**src/rtl/muxnx_defs_pkg.sv**
```systemverilog
`default_nettype none
// ============================================================================
// Module      : muxnx_defs (package)
// Description : Definitions shared by the muxnx2 mux family and the ping-pong
//               buffer that feeds it: default word width and the occupancy
//               state encodings.
// Revision    : 1.0 - initial release
// ============================================================================
package muxnx_defs;

    // Default data word width, common to muxnx2 and its upstream buffer.
    localparam int MUXNX_M = 16;

    // Occupancy states; the encoding equals the number of buffered words.
    localparam logic [1:0] ST_EMPTY = 2'd0;
    localparam logic [1:0] ST_ONE   = 2'd1;
    localparam logic [1:0] ST_FULL  = 2'd2;

endpackage
`default_nettype wire

```
**src/rtl/regnx1_en.sv**
```systemverilog
`default_nettype none
// ============================================================================
// Module      : regnx1_en
// Description : M-bit register with synchronous active-high reset and load
//               enable.
//   clk  : clock
//   rst  : synchronous active-high reset (clears q)
//   i_en : load enable
//   i_d  : data in (M bits)
//   o_q  : registered data out (M bits)
// Revision    : 1.0 - initial release
// ============================================================================
module regnx1_en #(
    parameter int M = 16
) (
    input  logic         clk,
    input  logic         rst,
    input  logic         i_en,
    input  logic [M-1:0] i_d,
    output logic [M-1:0] o_q
);

    logic [M-1:0] r_q;

    always_ff @(posedge clk) begin
        if (rst) begin
            r_q <= '0;
        end else if (i_en) begin
            r_q <= i_d;
        end
    end

    assign o_q = r_q;

endmodule
`default_nettype wire

```
**src/rtl/pingpong_bufnx2.sv**
```systemverilog
`default_nettype none
// ============================================================================
// Module      : pingpong_bufnx2
// Description : Two-bank ping-pong buffer feeding the muxnx2 2:1 word mux.
//               Words are written alternately into bank 0 / bank 1; the read
//               pointer drives the mux select so the mux output is always the
//               oldest unread word.
//   clk / rst       : clock, synchronous active-high reset
//   flush           : synchronous discard of all buffered words (data kept)
//   in_data/valid   : producer word and handshake; in_ready back-pressure
//   bank0 / bank1   : bank contents, to muxnx2 I0 / I1
//   sel             : read pointer, to muxnx2 sel
//   out_valid/ready : consumer handshake for the selected word
//   count           : occupancy 0..2
// Revision    : 1.0 - initial release
// ============================================================================
module pingpong_bufnx2
    import muxnx_defs::*;
#(
    parameter int M = MUXNX_M
) (
    input  logic         pingpong_bufnx2_port_clk,
    input  logic         pingpong_bufnx2_port_rst,
    input  logic         pingpong_bufnx2_port_flush,
    input  logic [M-1:0] pingpong_bufnx2_port_in_data,
    input  logic         pingpong_bufnx2_port_in_valid,
    output logic         pingpong_bufnx2_port_in_ready,
    output logic [M-1:0] pingpong_bufnx2_port_bank0,
    output logic [M-1:0] pingpong_bufnx2_port_bank1,
    output logic         pingpong_bufnx2_port_sel,
    output logic         pingpong_bufnx2_port_out_valid,
    input  logic         pingpong_bufnx2_port_out_ready,
    output logic [1:0]   pingpong_bufnx2_port_count
);

    logic         r_wr_ptr;
    logic         r_rd_ptr;
    logic [1:0]   r_full;
    logic [1:0]   r_state;
    logic [1:0]   w_state_nxt;
    logic         w_in_ready;
    logic         w_out_valid;
    logic         w_wr;
    logic         w_rd;
    logic [M-1:0] w_bank [2];

    // in_ready depends only on registered state: a pop while FULL does not
    // open a slot for a same-cycle push.
    assign w_in_ready  = (r_state != ST_FULL);
    assign w_out_valid = r_full[r_rd_ptr];

    // Flush drops any handshake in the same cycle.
    assign w_wr = pingpong_bufnx2_port_in_valid & w_in_ready & ~pingpong_bufnx2_port_flush;
    assign w_rd = w_out_valid & pingpong_bufnx2_port_out_ready & ~pingpong_bufnx2_port_flush;

    // Pointer and flag bookkeeping.
    always_ff @(posedge pingpong_bufnx2_port_clk) begin
        if (pingpong_bufnx2_port_rst || pingpong_bufnx2_port_flush) begin
            r_wr_ptr <= 1'b0;
            r_rd_ptr <= 1'b0;
            r_full   <= 2'b00;
        end else begin
            if (w_wr) begin
                r_full[r_wr_ptr] <= 1'b1;
                r_wr_ptr         <= ~r_wr_ptr;
            end
            // Write and read never target the same bank in one cycle: a write
            // only happens below FULL, where wr_ptr points at an empty bank.
            if (w_rd) begin
                r_full[r_rd_ptr] <= 1'b0;
                r_rd_ptr         <= ~r_rd_ptr;
            end
        end
    end

    // Occupancy state register.
    always_ff @(posedge pingpong_bufnx2_port_clk) begin
        if (pingpong_bufnx2_port_rst) begin
            r_state <= ST_EMPTY;
        end else begin
            r_state <= w_state_nxt;
        end
    end

    // Occupancy next-state.
    always_comb begin
        w_state_nxt = r_state;
        if (pingpong_bufnx2_port_flush) begin
            w_state_nxt = ST_EMPTY;
        end else begin
            case (r_state)
                ST_EMPTY: if (w_wr)          w_state_nxt = ST_ONE;
                ST_ONE: begin
                    if (w_wr && !w_rd)       w_state_nxt = ST_FULL;
                    else if (!w_wr && w_rd)  w_state_nxt = ST_EMPTY;
                end
                ST_FULL:  if (w_rd)          w_state_nxt = ST_ONE;
                default:                     w_state_nxt = ST_EMPTY;
            endcase
        end
    end

    // One storage register per bank; loaded only when the write pointer
    // selects it.
    for (genvar i = 0; i < 2; i++) begin : g_bank
        regnx1_en #(.M(M)) u_bank (
            .clk  (pingpong_bufnx2_port_clk),
            .rst  (pingpong_bufnx2_port_rst),
            .i_en (w_wr && (r_wr_ptr == 1'(i))),
            .i_d  (pingpong_bufnx2_port_in_data),
            .o_q  (w_bank[i])
        );
    end

    assign pingpong_bufnx2_port_in_ready  = w_in_ready;
    assign pingpong_bufnx2_port_out_valid = w_out_valid;
    assign pingpong_bufnx2_port_sel       = r_rd_ptr;
    assign pingpong_bufnx2_port_bank0     = w_bank[0];
    assign pingpong_bufnx2_port_bank1     = w_bank[1];
    assign pingpong_bufnx2_port_count     = r_state;

endmodule
`default_nettype wire

```
**config.mk**
```make
export PLATFORM = ihp-sg13g2
export DESIGN_NAME = pingpong_bufnx2
export DESIGN_NICKNAME = d
export VERILOG_FILES = /design/src/rtl/muxnx_defs_pkg.sv /design/src/rtl/regnx1_en.sv /design/src/rtl/pingpong_bufnx2.sv
export SDC_FILE = /design/constraint.sdc
export NUM_CORES = 1
export LEC_CHECK = 0
export BUFFER_PORTS_ARGS = -buffer_cell sg13g2_buf_2
export CAP_MARGIN = 20
export CORE_MARGIN = 20
export CORE_UTILIZATION = 52
export DETAILED_ROUTE_END_ITERATION = 10
export PLACE_DENSITY = 0.79
export RECOVER_POWER = 100
export SLEW_MARGIN = 20
export SYNTH_ARGS = -nofsm -noshare
export SYNTH_HDL_FRONTEND = slang
export SYNTH_SLANG_ARGS = --single-unit
export TNS_END_PERCENT = 10
```
**constraint.sdc**
```tcl
create_clock -name pingpong_bufnx2_port_clk -period 1.2 [get_ports pingpong_bufnx2_port_clk]
set_clock_uncertainty 0.05 [all_clocks]
set_input_delay 0.18 -clock pingpong_bufnx2_port_clk [delete_from_list [all_inputs] [get_ports pingpong_bufnx2_port_clk]]
set_output_delay 0.18 -clock pingpong_bufnx2_port_clk [all_outputs]
set_load 0.01 [all_outputs]
```
==> results of run 1 <==
==> state kept, by name, indices dropped and copies added, names as in the netlist <==
| register | count |
|---|---|
| g_bank.u_bank.o_q | 32 |
| pingpong_bufnx2_port_count | 2 |
| r_full | 2 |
| pingpong_bufnx2_port_sel | 1 |
| r_wr_ptr | 1 |
==> cells in the mapped netlist <==
master     n  area (µm²)
mux2_1     2        36.3
nand4_1    2        21.8
o21ai_1    1        9.07
inv_4      1        10.9
buf_8      3        70.8
nor4_2     2        43.5
nor3_1     1        9.07
a21oi_2    9         131
nand3_1    1        9.07
nand2_2    9        98.0
and3_1     1        12.7
tiehi      1        7.26
nor3_2     1        16.3
inv_2      2        14.5
nor2b_2    1        12.7
or2_1      1        9.07
nor2_1     1        7.26
nor2_2     1        10.9
a21o_1     1        12.7
a221oi_1   2        29.0
nand2b_1   1        9.07
inv_1      2        10.9
buf_2      1        9.07
nand3b_1   2        25.4
dfrbpq_1  38        1860
buf_1      5        36.3
a21oi_1   26         236
nand2_1   56         406
buf_4      2        29.0
==> where the power goes <==
group	switching, mW	internal (mW)
Clock	0.278	0.280
Combinational	0.0940	0.0543
Sequential	0.0127	1.76
Total	0.385	2.09
==> worst max-delay path: stages, from the launching register on <==
cell	delay, ns
dfrbpq_1	0.21
nor2b_2	0.17
inv_2	0.08
nand4_1	0.09
buf_1	0.17
nand2_1	0.08
a21oi_1	0.08
==> logic make-up (layout without fill, tap and decap cells) <==
logic type,after synthesis,in the layout,share of synthesized area
AND/OR/NAND/NOR,80,80,0.216
AO/OA/AOI/OAI,39,39,0.131
flip-flops,38,38,0.583
buffers and inverters,16,89,0.0568
multiplexers,2,2,0.0114
other,1,38,0.00227
==> cells in the final DEF (no fill, tap or decap), drive strengths merged, types with 7 or more instances in the layout <==
cell,instances
buf,82
nand2,65
dfrbpq,38
tiehi,38
a21oi,35
inv,7
==> stage by stage <==
step	area, µm²	util	setup WS (ns)	power, mW	hold slack (ns)
3_3_place_gp	3950	0.673	0.157	1.94	0.235
3_5_place_dp	3950	0.673	0.113	1.94	0.241
4_1_cts	4100	0.697	0.0933	2.50	0.0690
5_1_grt	4020	0.685	0.0239	2.56	0.0576
2_1_floorplan	3460	-	0.176	1.87	0.215
6_report	4020	0.685	0.139	2.47	0.0784
==> timing repair <==
item / 4_1_cts / 5_1_grt
setup buffers: 0 / 0
setup endpoints to repair: 0 / 2
hold buffers: 0 / 0
resized for setup: 0 / 1
endpoints found under the hold margin: 0 / 0
==> final cells by class <==
class | instances | area [µm²]
clock buffers | 9 | 131
clock inverters | 2 | 10.9
fillers | 317 | 1850
inverters | 5 | 36.3
multi-input cells | 121 | 1140
flip-flops and latches | 38 | 1860
tie cells | 38 | 276
repair buffers | 73 | 570
==> per-layer routing <==
layer	wire length [µm]	part of all wire	global-route usage
Metal4	52	0.0084	0
Metal5	0	0	0
Metal3	2710	0.44	0.0967
Metal2	3400	0.55	0.168
==> worst max-delay path by stage <==
stage | endpoint | slack (ns) | cells past startpoint
after floorplan | g_bank[0].u_bank.o_q[15]$_SDFFE_PP0P_ | 0.18 | 7
after global placement | g_bank[1].u_bank.o_q[14]$_SDFFE_PP0P_ | 0.16 | 6
after global routing | g_bank[0].u_bank.o_q[3]$_SDFFE_PP0P_ | 0.02 | 6
final | g_bank[1].u_bank.o_q[2]$_SDFFE_PP0P_ | 0.14 | 6
after detailed placement | g_bank[0].u_bank.o_q[11]$_SDFFE_PP0P_ | 0.11 | 6
after CTS | g_bank[0].u_bank.o_q[11]$_SDFFE_PP0P_ | 0.09 | 6
==> results.py, run 1 <==
metrics = {
    "timing": {
        "worst-slew-pin-transition_ns": 0.204,
        "drv_slew": 0,
        "fmax_mhz": 943,
        "hold_violations": 0,
        "finalSetupViolCount": 0,
        "min_period_over_period": 0.884,
        "period_minus_slack_ns": 1.06,
        "slew-limit-headroom": 0.919,
        "setup_tns_ns": 0,
        "rsz0062_at_grt": "no",
        "drv_fanout": 0,
    },
    "worst_setup_path": {
        "startpoint_type": "flip-flop",
        "end_kind": "flip-flop",
        "worst-path-max-fanout": 6,
        "critPathRequiredTime_ns": 1.24,
        "path_class": "reg -> reg",
        "crit_path_start": "pingpong_bufnx2_port_count[1]$_SDFFE_PP0P_",
        "r2r_slack_ns": 0.14,
        "timing.rr.start": "pingpong_bufnx2_port_count[1]$_SDFFE_PP0P_",
        "timing.rr.end": "g_bank[1].u_bank.o_q[2]$_SDFFE_PP0P_",
        "cp.arrival_ns": 1.10,
        "reg2reg_depth": 6,
    },
    "power_and_ir_drop": {
        "p_leak_nw": 128,
        "peakVddDrop_mv": 7.41,
        "pwr_density_cell_nw_per_um2": 615,
    },
    "placement": {
        "hpwlAfterDp_um": 5140,
        "gp_congestion": 0.515,
        "dp.cells": 275,
        "numPortBuffers": 57,
    },
    "grt": {
        "grt_overflow_total": 0,
        "grt_first_pass_wirelength_um": 9770,
        "grt_use_total": 0.0640,
        "grt_pass1_vias": 1557,
        "antenna_found_initial": 0,
        "grt_max_degree": 9,
    },
    "die": {
        "dieArea_um2": 14000,
        "row_count": 20,
        "core_area_um2": 5880,
        "die_h_um": 118,
        "start_util": 0.544,
        "num_io_pins": 58,
        "nWellTaps": 0,
        "die_x_um": 118,
    },
    "routing": {
        "dr_total_vias": 1440,
        "drc": 0,
        "dr.first_iter.drc_count": 70,
        "wl_per_cell_um": 21.5,
        "drtAntennaViolNets": 0,
        "drtPass1Iterations": 4,
        "via_per_inst": 5.03,
        "wl_um": 6160,
    },
    "cells_and_area": {
        "drive_gt1_frac": 0.196,
        "antenna_cells": 0,
        "instances_no_fill": 286,
        "syn_to_final_growth_pct": 26.0,
        "nets": 307,
    },
    "worst_hold_path": {
        "worstHoldPathCells": 3,
        "min_to": "g_bank[1].u_bank.o_q[7]$_SDFFE_PP0P_",
        "min_from": "pingpong_bufnx2_port_in_data[7]",
        "min_path_type": "in -> reg",
    },
    "synthesis": {
        "synth_cells": 176,
        "synth_seq_cells": 38,
        "synth.avg_cell_area_um2": 18.2,
        "yosys_warnings": 1,
        "synth_cell_types": 29,
        "syn-cell-area_um2": 3200,
        "yosysSeqAreaShare": 0.583,
    },
    "clock_tree": {
        "clkTransAtPathRegs_ns": 0.04,
        "htree_num_levels": 3,
        "numCtsBuffers": 9,
        "clockRootBuffer": "buf_4",
        "clk_latency_ns": 0.22,
        "tritoncts": "built",
        "clk_path_buf_depth": 2,
        "cts.sinks": 38,
    },
    "outcome": {
        "status": "complete, no violations",
    },
    "flow_run": {
        "drv_cap": 0,
    },
}
No activity file was read; power rests on OpenSTA's default activity.
==> inputs of run 2 (changes only) <==
CORE_ASPECT_RATIO = 0.8   (was default)
==> run 2 against run 1 <==
- critical path depth decreased by 2
- final area increased by 0.86%
- setup slack got worse by 0.045 ns
==> results.py, run 2 (synthesized netlist as in run 1, its figures left out) <==
metrics = {
    "timing": {
        "slew-limit-headroom": 0.921,
        "hold_violations": 0,
        "hold_ws_ns": 0.0711,
        "fmax_mhz": 904,
        "min_period_over_period": 0.922,
        "setup_ws_ns": 0.0940,
        "drv_slew": 0,
        "finalSetupViolCount": 0,
        "drv_fanout": 0,
        "period_minus_slack_ns": 1.11,
        "setup_tns_ns": 0,
        "worst-slew-pin-transition_ns": 0.198,
        "rsz0062_at_grt": "no",
    },
    "outcome": {
        "status": "complete, no violations",
    },
    "cells_and_area": {
        "utilization": 0.723,
        "final_cell_mix": "nand2_1, buf_1, dfrbpq_1, tiehi, a21oi_1",
        "drive_gt1_frac": 0.186,
        "instances_no_fill": 290,
        "syn_to_final_growth_pct": 27.0,
        "nets": 311,
        "layout_commonest_cell": "nand2_1",
        "final_cell_area_um2": 4060,
        "fill_cells": 277,
        "largest_reg_flops": 32,
        "antenna_cells": 0,
    },
    "routing": {
        "drtPass1Iterations": 4,
        "via_per_inst": 4.86,
        "metal4_wirelength_um": 90,
        "drc": 0,
        "drtAntennaViolNets": 0,
        "wl_metal2_um": 3350,
        "dr_wl_metal3_um": 2700,
        "dr.first_iter.drc_count": 75,
        "wl_um": 6140,
        "dr_total_vias": 1408,
        "wl_per_cell_um": 21.2,
    },
    "die": {
        "nWellTaps": 0,
        "row_count": 17,
        "die_h_um": 110,
        "start_util": 0.569,
        "num_io_pins": 58,
        "core_area_um2": 5610,
        "dieArea_um2": 14100,
        "die_x_um": 128,
    },
    "placement": {
        "dp.cells": 277,
        "numPortBuffers": 57,
        "place_ws_ns": 0.0173,
        "hpwlAfterDp_um": 5030,
        "place_area_um2": 3990,
        "gp_congestion": 0.513,
    },
    "worst_setup_path": {
        "cp.arrival_ns": 0.88,
        "end_kind": "output pin",
        "worst-path-max-fanout": 5,
        "critPathRequiredTime_ns": 0.97,
        "startpoint_type": "flip-flop",
        "path_class": "reg -> out",
        "r2r_slack_ns": 0.11,
    },
    "clock_tree": {
        "clk_path_buf_depth": 2,
        "cts_hold_buf": 0,
        "htree_num_levels": 3,
        "cts_setup_buffers": 0,
        "clockRootBuffer": "buf_4",
        "cts.sinks": 38,
        "clkTransAtPathRegs_ns": 0.04,
        "cts_resized": 0,
        "tritoncts": "built",
        "clk_latency_ns": 0.23,
        "numCtsBuffers": 9,
    },
    "grt": {
        "grt_max_degree": 9,
        "grt_first_pass_wirelength_um": 9440,
        "antenna_found_initial": 0,
        "grt_overflow_total": 0,
        "grt_pass1_vias": 1495,
        "grt_use_total": 0.0622,
    },
    "power_and_ir_drop": {
        "power_mw": 2.48,
        "p_leak_nw": 114,
        "peakVddDrop_mv": 5.04,
        "pwr_density_cell_nw_per_um2": 610,
    },
    "flow_run": {
        "drv_cap": 0,
    },
    "worst_hold_path": {
        "min_path_type": "in -> reg",
    },
}
## run 2: changes by cell type in the layout (fill, tap and decap cells not counted), sizes merged
cell / previous run / this run
buf: 82 / 86
## run 2: final timing paths
kind	start	endpoint	cells past startpoint
max reg2reg	pingpong_bufnx2_port_count[1]$_SDFFE_PP0P_	r_full[0]$_SDFF_PP0_	5
min	pingpong_bufnx2_port_in_data[9]	g_bank[1].u_bank.o_q[9]$_SDFFE_PP0P_	3
max	pingpong_bufnx2_port_count[1]$_SDFFE_PP0P_	pingpong_bufnx2_port_in_ready	4
min reg2reg	g_bank[0].u_bank.o_q[2]$_SDFFE_PP0P_	g_bank[0].u_bank.o_q[2]$_SDFFE_PP0P_	2
## run 2: area by class of cell
| type | count | area, µm² | share of cell area |
|---|---|---|---|
| clock inverters | 2 | 10.9 | 0.00268 |
| flip-flops and latches | 38 | 1860 | 0.459 |
| clock buffers | 9 | 131 | 0.0322 |
| tie cells | 38 | 276 | 0.0679 |
| repair buffers | 77 | 617 | 0.152 |
| inverters | 5 | 34.5 | 0.00849 |
| multi-input cells | 121 | 1130 | 0.278 |
## run 2: worst max-delay path: stages (launching register included)
cell and delay [ns]:
dfrbpq_1 0.21, nor2b_2 0.17, inv_2 0.06, buf_1 0.11, buf_1 0.10
## run 2: power by group
| part | internal, mW | switching (mW) |
|---|---|---|
| Sequential | 1.76 | 0.0117 |
| Clock | 0.279 | 0.278 |
| Combinational | 0.0582 | 0.0952 |
## run 2: routing by layer
layer,up-vias,track usage,share of wire
Metal1,803,-,-
Metal2,582,0.152,0.55
Metal3,23,0.102,0.44
Metal4,0,0,0.015
Metal5,-,0,0
